==> config.mk <==
export PLATFORM = asap7
export DESIGN_NAME = constraint_eval_seq
export DESIGN_NICKNAME = d
export VERILOG_FILES = /design/src/rtl/constraint_pkg.sv /design/src/rtl/constraint_slot_cmp.sv /design/src/rtl/constraint_eval_seq.sv
export SDC_FILE = /design/constraint.sdc
export NUM_CORES = 1
export LEC_CHECK = 0
export BUFFER_PORTS_ARGS = -buffer_cell BUFx4_ASAP7_75t_R
export CAP_MARGIN = 10
export CORE_ASPECT_RATIO = 0.6
export CORE_MARGIN = 3
export CORE_UTILIZATION = 39
export CORNER = TC
export CTS_CLUSTER_SIZE = 25
export DETAILED_ROUTE_END_ITERATION = 6
export PLACE_DENSITY = 0.62
export SETUP_SLACK_MARGIN = 20.0
export SYNTH_ARGS = -nofsm -noshare
export SYNTH_HDL_FRONTEND = slang
export SYNTH_SLANG_ARGS = --single-unit
==> constraint.sdc <==
# times in ps, capacitances in fF
create_clock -name clk -period 795 [get_ports clk]
set_input_delay 0 -clock clk [delete_from_list [all_inputs] [get_ports clk]]
set_output_delay 0 -clock clk [all_outputs]
set_load 0.5 [all_outputs]
==> src/rtl/constraint_pkg.sv <==
// Shared types and helpers for the streaming constraint evaluator.
package constraint_pkg;

    typedef enum logic [2:0] {
        OP_EQ    = 3'd0,
        OP_NE    = 3'd1,
        OP_ULT   = 3'd2,
        OP_ULE   = 3'd3,
        OP_UGT   = 3'd4,
        OP_UGE   = 3'd5,
        OP_TRUE  = 3'd6,
        OP_FALSE = 3'd7
    } op_e;

    // Value a disabled slot contributes so it never sways the reduction.
    function automatic logic reduce_neutral(input logic reduce_or);
        return !reduce_or;
    endfunction

endpackage

==> src/rtl/constraint_slot_cmp.sv <==
// Purpose: one constraint slot, masked relational compare of data against the slot constant.
// Latency: purely combinational.
// Backpressure: none, evaluated every cycle; a disabled slot always yields 0.
module constraint_slot_cmp
    import constraint_pkg::*;
#(
    parameter int WIDTH = 64
) (
    input  logic [2*WIDTH+3:0] cfg,
    input  logic [WIDTH-1:0]   data,
    output logic               result
);

    typedef struct packed {
        logic             en;
        op_e              op;
        logic [WIDTH-1:0] cst;
        logic [WIDTH-1:0] mask;
    } slot_cfg_t;

    slot_cfg_t        c;
    logic [WIDTH-1:0] a;
    logic [WIDTH-1:0] b;
    logic             hit;

    assign c = cfg;

    always_comb begin
        a   = data & c.mask;
        b   = c.cst & c.mask;
        hit = 1'b0;
        case (c.op)
            OP_EQ:    hit = (a == b);
            OP_NE:    hit = (a != b);
            OP_ULT:   hit = (a < b);
            OP_ULE:   hit = (a <= b);
            OP_UGT:   hit = (a > b);
            OP_UGE:   hit = (a >= b);
            OP_TRUE:  hit = 1'b1;
            OP_FALSE: hit = 1'b0;
            default:  hit = 1'b0;
        endcase
        result = c.en & hit;
    end

endmodule

==> src/rtl/constraint_eval_seq.sv <==
// Purpose: evaluate each accepted word against NUM_CONSTR programmable slots, reduce to verdict x.
// Latency: 2 cycles acceptance to out_valid (S1 slot results, S2 verdict), 1 word/cycle.
// Backpressure: valid/ready skid of 2 words; in_ready = S1 empty or S2 loading, from out_ready only.
module constraint_eval_seq
    import constraint_pkg::*;
#(
    parameter int WIDTH      = 64,
    parameter int NUM_CONSTR = 4,
    parameter int REDUCE_OR  = 0,
    parameter int CNT_W      = 16,
    parameter int IDX_W      = (NUM_CONSTR > 1) ? $clog2(NUM_CONSTR) : 1
) (
    input  logic                  clk,
    input  logic                  rst,
    input  logic                  cfg_we,
    input  logic [IDX_W-1:0]      cfg_idx,
    input  logic                  cfg_en,
    input  logic [2:0]            cfg_op,
    input  logic [WIDTH-1:0]      cfg_const,
    input  logic [WIDTH-1:0]      cfg_mask,
    input  logic                  in_valid,
    output logic                  in_ready,
    input  logic [WIDTH-1:0]      in_data,
    output logic                  out_valid,
    input  logic                  out_ready,
    output logic                  x,
    output logic [NUM_CONSTR-1:0] constr_bits,
    output logic [CNT_W-1:0]      pass_count,
    output logic [CNT_W-1:0]      fail_count
);

    localparam int   CFG_W  = 2*WIDTH + 4;
    localparam logic RED_OR = (REDUCE_OR != 0);
    localparam logic [IDX_W:0]   SLOT_LIM = (IDX_W+1)'(NUM_CONSTR);
    localparam logic [CNT_W-1:0] CNT_MAX  = '1;

    typedef struct packed {
        logic             en;
        op_e              op;
        logic [WIDTH-1:0] cst;
        logic [WIDTH-1:0] mask;
    } slot_cfg_t;

    localparam slot_cfg_t CFG_RST = '{en: 1'b0, op: OP_EQ, cst: '0, mask: '1};

    slot_cfg_t             cfg_q [NUM_CONSTR];
    logic [NUM_CONSTR-1:0] slot_res;
    logic [NUM_CONSTR-1:0] slot_en;
    logic [NUM_CONSTR-1:0] s1_res;
    logic [NUM_CONSTR-1:0] s1_en;
    logic                  s1_vld;
    logic                  s2_vld;
    logic                  s1_load;
    logic                  s2_load;
    logic                  accept;
    logic                  fire;
    logic                  x_next;

    for (genvar g = 0; g < NUM_CONSTR; g++) begin : g_slot
        constraint_slot_cmp #(.WIDTH(WIDTH)) u_cmp (
            .cfg    (CFG_W'(cfg_q[g])),
            .data   (in_data),
            .result (slot_res[g])
        );
        assign slot_en[g] = cfg_q[g].en;
    end

    // Slot writes land at the clock edge, so a word accepted alongside a write sees the old slot.
    always_ff @(posedge clk) begin
        if (rst) begin
            for (int i = 0; i < NUM_CONSTR; i++) cfg_q[i] <= CFG_RST;
        end else if (cfg_we && ({1'b0, cfg_idx} < SLOT_LIM)) begin
            cfg_q[cfg_idx] <= '{en: cfg_en, op: op_e'(cfg_op), cst: cfg_const, mask: cfg_mask};
        end
    end

    assign s2_load   = !s2_vld || out_ready;
    assign s1_load   = !s1_vld || s2_load;
    assign in_ready  = s1_load;
    assign accept    = in_valid && in_ready;
    assign fire      = s2_vld && out_ready;
    assign out_valid = s2_vld;

    // The enable snapshot travels with the word so later config writes cannot alter its verdict.
    always_comb begin
        x_next = reduce_neutral(RED_OR);
        for (int i = 0; i < NUM_CONSTR; i++) begin
            if (s1_en[i]) x_next = RED_OR ? (x_next | s1_res[i]) : (x_next & s1_res[i]);
        end
    end

    always_ff @(posedge clk) begin
        if (rst) begin
            s1_vld      <= 1'b0;
            s1_res      <= '0;
            s1_en       <= '0;
            s2_vld      <= 1'b0;
            x           <= 1'b0;
            constr_bits <= '0;
        end else begin
            if (s1_load) begin
                s1_vld <= accept;
                if (accept) begin
                    s1_res <= slot_res;
                    s1_en  <= slot_en;
                end
            end
            if (s2_load) begin
                s2_vld <= s1_vld;
                if (s1_vld) begin
                    x           <= x_next;
                    constr_bits <= s1_res;
                end
            end
        end
    end

    always_ff @(posedge clk) begin
        if (rst) begin
            pass_count <= '0;
            fail_count <= '0;
        end else if (fire) begin
            if (x && pass_count != CNT_MAX) pass_count <= pass_count + CNT_W'(1);
            if (!x && fail_count != CNT_MAX) fail_count <= fail_count + CNT_W'(1);
        end
    end

endmodule

Yosys cells after proc, flatten, opt, wreduce, memory -nomap -nowiden. Memories as Yosys holds them, arrays and structs flattened. Index checks and enable logic that the tools add are counted.

Bits in registers: 47. Memory bits (writable): 528. Logic and storage cells: 114. Memories kept: 1. Bits of input ports: 203. Output and inout port bits: 39.

Memory list: cfg_q (depth 4, bits a word 132, read ports 4, clocked after memory_dff 0, wr ports 4, RTL line constraint_eval_seq.sv:46) `slot_cfg_t cfg_q [NUM_CONSTR];`.

Order comparisons: 16. Bitwise logic cells: 15. Equality and inequality tests: 38. Multiplexer cells: 16. $add $sub $neg: 2. Reduce and logical (&&, ||, !) cells: 18.

Operator list (count): $and 64x64->64 (8); $eq 64x64->1 (4); $ge 64x64->1 (4); $gt 64x64->1 (4); $le 64x64->1 (4); $lt 64x64->1 (4); $ne 64x64->1 (4); $mux 132 (1); $reduce_or 132->1 (1); $eq 3x3->1 const B (16); $add 16x1->16 const B (2); $ne 16x16->1 const B (2); $pmux 1 s8 (4); $eq 3x2->1 const B (8); $eq 3x1->1 const B (4); $logic_not 3->1 (4); $mux 1 (10); $reduce_and 2->1 (4); $and 1x1->1 (7); $logic_and 1x1->1 (4); $logic_not 1->1 (3); $logic_or 1x1->1 (2); $mux 2 (1).

Logic depth before layout (Yosys ltp). Gate-level depths: netlist of run 1.

Depth after elaboration: 7. Mapped depth: 10. Gate-level depth less buffers: 9.

Cells and area by module. Synthesis of run 1 repeated with hierarchy kept, for this count alone.

Cells, all modules: 3905. Area total of the unflattened synthesis: 463.542 µm².

Modules (own cells, without submodules): constraint_eval_seq (area each 321.883 µm², instances 1, cells each 2501, seq. area each 167.670 µm²); constraint_slot_cmp (area each 35.415 µm², instances 4, cells each 351, seq. area each 0.000 µm²).

Worst setup path after synthesis of run 1. OpenSTA, ideal clock, no wires.

Path type: reg-to-reg. Start: memory cfg_q[1][114] (netlist name). End: register s1_res[1]. Path buffers: 0. Data arrival time: 362.1 ps. Cell stages (with the launch flop): 10. Clock period less this slack: 382.0 ps. Required time: 775.1 ps. Slack: 413.0 ps. Path through: DFFHQNx1 -> XNOR2x2 -> AO222x2 -> OR5x1 -> OR4x1 -> NOR3x1 -> AND5x1 -> AO21x2 -> AO211x2 -> OA31x2.

RTL lines: start, declared (RTL line constraint_eval_seq.sv:46); end signal, assigned (RTL line constraint_eval_seq.sv:104) `s1_res <= slot_res;`; end, declared (RTL line constraint_eval_seq.sv:49) `logic [NUM_CONSTR-1:0] s1_res;`.

==> results of run 1 <==
-- worst paths after layout --
check	endpoint	slack (ps)	cells past startpoint
min	cfg_q[2][88]$_SDFFCE_PN0P_	11	6
min reg2reg	cfg_q[3][38]$_DFFE_PP_	53	1
max	s1_res[1]$_SDFFE_PP0P_	387	9
max reg2reg	s1_res[1]$_SDFFE_PP0P_	387	9
-- layout make-up --
class	instances	area, um2	area share, %
clock buffers	44	15.5	2.86
well taps	243	7.09	1.30
multi-input cells	2182	249	45.9
clock inverters	12	1.55	0.284
flip-flops and latches	575	168	30.9
repair buffers	998	81.6	15.0
inverters	467	20.5	3.77
-- metrics by stage --
step	setup slack [ps]	utilization [%]	total power [uW]	hold WS (ps)	cells
6_report	387	47.1	2120	10.6	4521
5_1_grt	373	47.1	2170	3.95	4521
4_1_cts	384	47.1	2120	0.0295	4520
3_5_place_dp	387	41.0	1330	35.7	3729
3_3_place_gp	389	41.0	1330	35.1	3729
2_1_floorplan	413	-	1250	5.13	3454
-- layer usage --
layer	share of wire, %	GRT usage [%]
M7	0	0
M2	45	23.7
M6	0.025	0
M5	4.1	2.00
M4	12	2.59
M3	39	13.9
-- state kept, by name (all words and copies together) (netlist names) --
name / count
x: 1
s1_vld: 1
fail_count: 16
s1_res: 4
s1_en: 4
pass_count: 16
constr_bits: 4
out_valid: 1
cfg_q: 528
-- logic make-up after synthesis --
family,share of synthesized area (%)
AOI/OAI and AO/OA,32.6
buffers and inverters,8.30
and+or+nand+nor,13.5
DFF,36.9
xor gates and xnor gates,8.75
-- cells in the mapped netlist (3+ instances only) --
library cell / instances
AO221x1: 25
OAI21x1: 222
AO33x2: 8
OA21x2: 466
BUFx2: 210
AOI221x1: 4
BUFx3: 14
OAI22x1: 11
NAND2x1: 35
OR3x1: 235
AO211x2: 5
AO22x1: 112
AND5x1: 8
XNOR2x2: 195
OR5x1: 8
NOR2x1: 41
OR2x2: 99
AO31x2: 10
OA33x2: 10
AOI22x1: 110
BUFx4f: 4
AND4x1: 75
NOR3x1: 9
OA221x2: 4
OA31x2: 5
OA211x2: 37
INVx1: 465
DFFHQNx1: 575
XNOR2x1: 12
OR4x1: 37
OA22x2: 9
AO222x2: 3
AND3x1: 74
AOI21x1: 23
XOR2x2: 40
AO21x1: 103
AND2x2: 40
AO32x1: 97
-- critical path: cells and delay by family, from the launching register on --
kind                      cells  cell delay, ps
and+or+nand+nor               4             172
AOI/OAI and AO/OA             4             114
xor gates and xnor gates      1              41
DFF                           1              63
-- report_power, final --
| part | leakage, uW | total, uW | switching [uW] | internal [uW] |
|---|---|---|---|---|
| combinational | 0.355 | 415 | 182 | 233 |
| sequential | 0.126 | 942 | 36.9 | 905 |
| clock | 0.0262 | 761 | 319 | 443 |
| total | 0.507 | 2120 | 537 | 1580 |
-- timing repair --
action                                 CTS  global route
hold buffers                           735             0
endpoints found under the hold margin  551             0
setup buffers                            0             0
==> results.md, run 1 <==
* Status: finished, violations left
* Failing checks: max-slew violations
* Synth Flop Type: DFFHQNx1
* Clock Sinks at 575
* Hold Startpoint: cfg_const[24]
* Max stage delay on crit path at 63 ps
* Antenna cells at 0
* Hold Fails Final Rpt at 0
* First-pass GRT wire length at 17800 um
* Std-Cell Core Area at 1150 um2
* DRT Wirelength at 12100 um
* CTS buffer count at 30
* Gr ovfl total at 0
* FP Rows at 97
* DRT antenna net count at 0
* Fmax at 2.45 GHz
* CP max FO at 4
* Resized Gates After CTS at 0
* IO Pins at 242
* Fin. max-slew vios at 19
* Max VDD drop at 2290 uV
* Crit Path Category: reg -> reg
* Routed vias/inst at 7.99
* Ys async rst share at 0%
* Clock slew seen by the registers of the worst setup and hold paths at 20 ps
* Critical-path cell list: XNOR2x2 -> AO222x2 -> OR5x1 -> OR4x1 -> NOR3x1 -> AND5x1 -> AO21x2 -> AO211x2 -> OA31x2
* Post-synth net total at 3657
* Critical path endpoint category: flip-flop
* Ratio of cells with drive above 1 in the final layout at 46.6%
* DP HPWL at 8540 um
* Largest net degree at the start of global routing at 127
* FF+latch count, synth at 575
* Nets@finish at 4457
* # DRC at 0
* Final setup viols at 0
* Critical path launch point type: flip-flop
* Yosys warns at 1
* Clock latency on the worst-skew pair at 95 ps
* Crit path from: cfg_q[1][114]$_SDFFCE_PN0P_
* Setup Skew at 12.0 ps
* Die Ht at 32.5 um
* CTS tree: built
* Crit path arrival time at 484 ps
* Total number of vias at 36100
* Worst-margin pin slew at 328 ps
* Commonest non-fill, non-tap cell in the layout: BUFx2
* GRT Util Overall at 8.57%
* Cell Area, Placed at 472 um2
* HP Class: in -> reg
* Leak at 0.507 uW
* Slew headroom at -2.54%
* Post-synthesis cell type count at 47
* Initial DRC count at 754
* WL M3 at 4710 um
* Fill count at 5589
* Fin crit period at 408 ps
* Longest Clk Path Bufs at 3
* Final Cycle Share at 51.4%
* Initial Utilization at 39.5%
* Power Density at 3900 nW/um2
* RSZ-0062 raised after global routing: no
* Commonest non-fill, non-tap cells in the layout: 737 x BUFx2, 575 x DFFHQNx1, 466 x OA21x2, 464 x INVx1, 240 x BUFx4
* Routed len/inst at 2.68 um
* Chip Width at 50.1 um
* Sequential fraction of the synthesis area at 36.9%
* CTS root buf: BUFx16f
* Slowest cell on the critical path: DFFHQNx1
* R2r startpoint: cfg_q[1][114]$_SDFFCE_PN0P_
* Die area at 1630 um2
* Share of the synthesized area in the top cell type at 36.9%
* Final Instance Area at 543 um2
* Leading area contributor after synthesis: DFFHQNx1
* Cells after Synth at 3454
* Synth-to-Final Area Change at 19.5%
* M2 wire length at 5470 um
* Port-buffer cells at 241
* Synth top area cells: DFFHQNx1 37%, OA21x2 10%, XNOR2x2 6.9%, OAI21x1 5.7%, OR3x1 4.5%
* Setup_tns at 0 ps
* Number of global-route vias before repair at 30900
* Post-Synthesis Cell Area at 455 um2
* H-tree depth at 1
* Drt first pass iters at 6
* Max cap viols at 0
* Placer Congestion at 0.579
* M4 wire len at 1430 um
* Mean area per synthesized cell at 0.132 um2
* Required time worst endpoint at 871 ps
(Power assumes the default switching activity.)
==> run 2: changes to the inputs <==
--- a/config.mk
+++ b/config.mk
@@ -13,7 +13,7 @@
 export CORNER = TC
 export CTS_CLUSTER_SIZE = 25
 export DETAILED_ROUTE_END_ITERATION = 6
-export PLACE_DENSITY = 0.62
+export PLACE_DENSITY = 0.64
 export SETUP_SLACK_MARGIN = 20.0
 export SYNTH_ARGS = -nofsm -noshare
 export SYNTH_HDL_FRONTEND = slang
==> constraint.sdc (replaced) <==
# times in ps, capacitances in fF
create_clock -name clk -period 335 [get_ports clk]
set_input_delay 0 -clock clk [delete_from_list [all_inputs] [get_ports clk]]
set_output_delay 0 -clock clk [all_outputs]
set_load 0.5 [all_outputs]
==> results.md, run 2 (synthesis results as in run 1) <==
* Status: finished, violations left
* Failing checks: negative setup slack
* Die area at 1630 um2
* Fin crit period at 390 ps
* Initial Utilization at 39.5%
* CP max FO at 4
* Setup Skew at 12.4 ps
* Port-buffer cells at 241
* Std-Cell Core Area at 1150 um2
* Critical path launch point type: flip-flop
* Required time worst endpoint at 408 ps
* Hold Startpoint: cfg_const[46]
* Die Ht at 32.5 um
* IO Pins at 242
* RSZ-0062 raised after global routing: yes
* Number of global-route vias before repair at 33700
* WHS Path Cells at 6
* Placer Congestion at 0.577
* R2R Setup Slk at -55 ps
* Gr ovfl total at 0
* Hold Fails Final Rpt at 0
* Max VDD drop at 4460 uV
* Regs by FF count: cfg_q x528, fail_count x16, pass_count x16
* Total number of vias at 38800
* Final worst slack at -55.1 ps
* Ratio of cells with drive above 1 in the final layout at 53.0%
* Fin. max-slew vios at 0
* Initial DRC count at 745
* Crit path from: cfg_q[1][106]$_SDFFCE_PN0P_
* FP Rows at 97
* Longest Clk Path Bufs at 3
* CTS buffer count at 31
* Routed len/inst at 2.55 um
* Power Total at 5230 uW
* CTS root buf: BUFx16f
* Slew headroom at 19.4%
* Critical path endpoint category: flip-flop
* WHS Endpoint: cfg_q[2][110]$_SDFFCE_PN0P_
* Fmax at 2.56 GHz
* Drt first pass iters at 4
* Chip Width at 50.1 um
* Reg2Reg Capture Point: s1_res[1]$_SDFFE_PP0P_
* Crit Path Category: reg -> reg
* First-pass GRT wire length at 19100 um
* Clock slew seen by the registers of the worst setup and hold paths at 21 ps
* DRT antenna net count at 0
* Final Cycle Share at 116%
* Clock latency on the worst-skew pair at 95 ps
* Commonest non-fill, non-tap cells in the layout: 748 x BUFx2, 575 x DFFHQNx1, 508 x BUFx3, 466 x OA21x2, 464 x INVx1
* Nets@finish at 4999
* CTS tree: built
* # DRC at 0
* DP HPWL at 9120 um
* GRT Util Overall at 9.17%
* Routed vias/inst at 7.67
* Setup_tns at -137 ps
* Leak at 0.602 uW
* Crit path arrival time at 464 ps
* Worst-margin pin slew at 258 ps
* DRT Wirelength at 12900 um
* Worst R2R Path Depth at 9
* Max cap viols at 0
* Utilization after layout at 51.5%
* Power Density at 8810 nW/um2
* H-tree depth at 1
* Top reg by flops: cfg_q
* Commonest non-fill, non-tap cell in the layout: BUFx2
* Clock Sinks at 575
* Antenna cells at 0
* HP Class: in -> reg
* Largest net degree at the start of global routing at 134
* Largest register FFs at 528
* Synth-to-Final Area Change at 30.5%
* Final setup viols at 4
* R2r startpoint: cfg_q[1][106]$_SDFFCE_PN0P_
run 2: where the power goes:
part	leakage [uW]	switching, uW	internal [uW]	total [uW]
clock	0.0272	754	1110	1860
combinational	0.449	491	661	1150
sequential	0.126	62.1	2150	2210
total	0.602	1310	3920	5230
run 2: worst max-delay path, stage by stage, from the launching register on:
cell,delay (ps)
DFFHQNx1,59
XNOR2x2,38
AO22x1,34
OR4x1,48
OR4x1,57
NOR3x1,24
AND5x1,39
AO21x2,18
AO211x2,22
OA31x2,25
run 2: repair_timing:
action,CTS,global route
endpoints found under the setup margin,9,14
gates resized for setup,7,7
hold buffers,745,0
setup buffers,11,13
pin swaps,40,30
endpoints found under the hold margin,546,0
run 2: area by class of cell:
| class | instances | area, um2 |
|---|---|---|
| sequential | 575 | 168 |
| tap | 243 | 7.09 |
| inverter | 467 | 20.5 |
| multi-input combinational | 2182 | 250 |
| timing repair buffer | 1539 | 131 |
| fill | 5675 | 559 |
| clock buffer | 52 | 16.8 |
| clock inverter | 4 | 0.437 |
run 2: worst max-delay path by stage:
stage | endpoint
finish | s1_res[1]$_SDFFE_PP0P_
global route | s1_res[1]$_SDFFE_PP0P_
CTS | s1_res[1]$_SDFFE_PP0P_
detailed placement | s1_res[1]$_SDFFE_PP0P_
global placement | s1_res[1]$_SDFFE_PP0P_
floorplan | s1_res[1]$_SDFFE_PP0P_
run 2: layer usage:
layer	vias to the layer above	part of all wire (%)	GRT usage, %	wire length (um)
M3	2425	41	15.9	5260
M7	-	0	0	0
M5	0	4.1	2.17	529
M2	21300	43	24.1	5500
M6	0	0	0	0
M4	262	12	2.79	1600
M1	14800	-	-	-
run 2: stage by stage:
stage               instance area, um2  std cells  setup slack, ps  hold WS [ps]
finish                             593       5062            -55.1          10.2
CTS                                592       5048            -50.2        0.0976
global placement                   519       4236            -47.5          35.4
global route                       593       5062            -55.3          5.53
floorplan                          455       3454            -34.7          5.13
detailed placement                 519       4236            -50.4          35.9
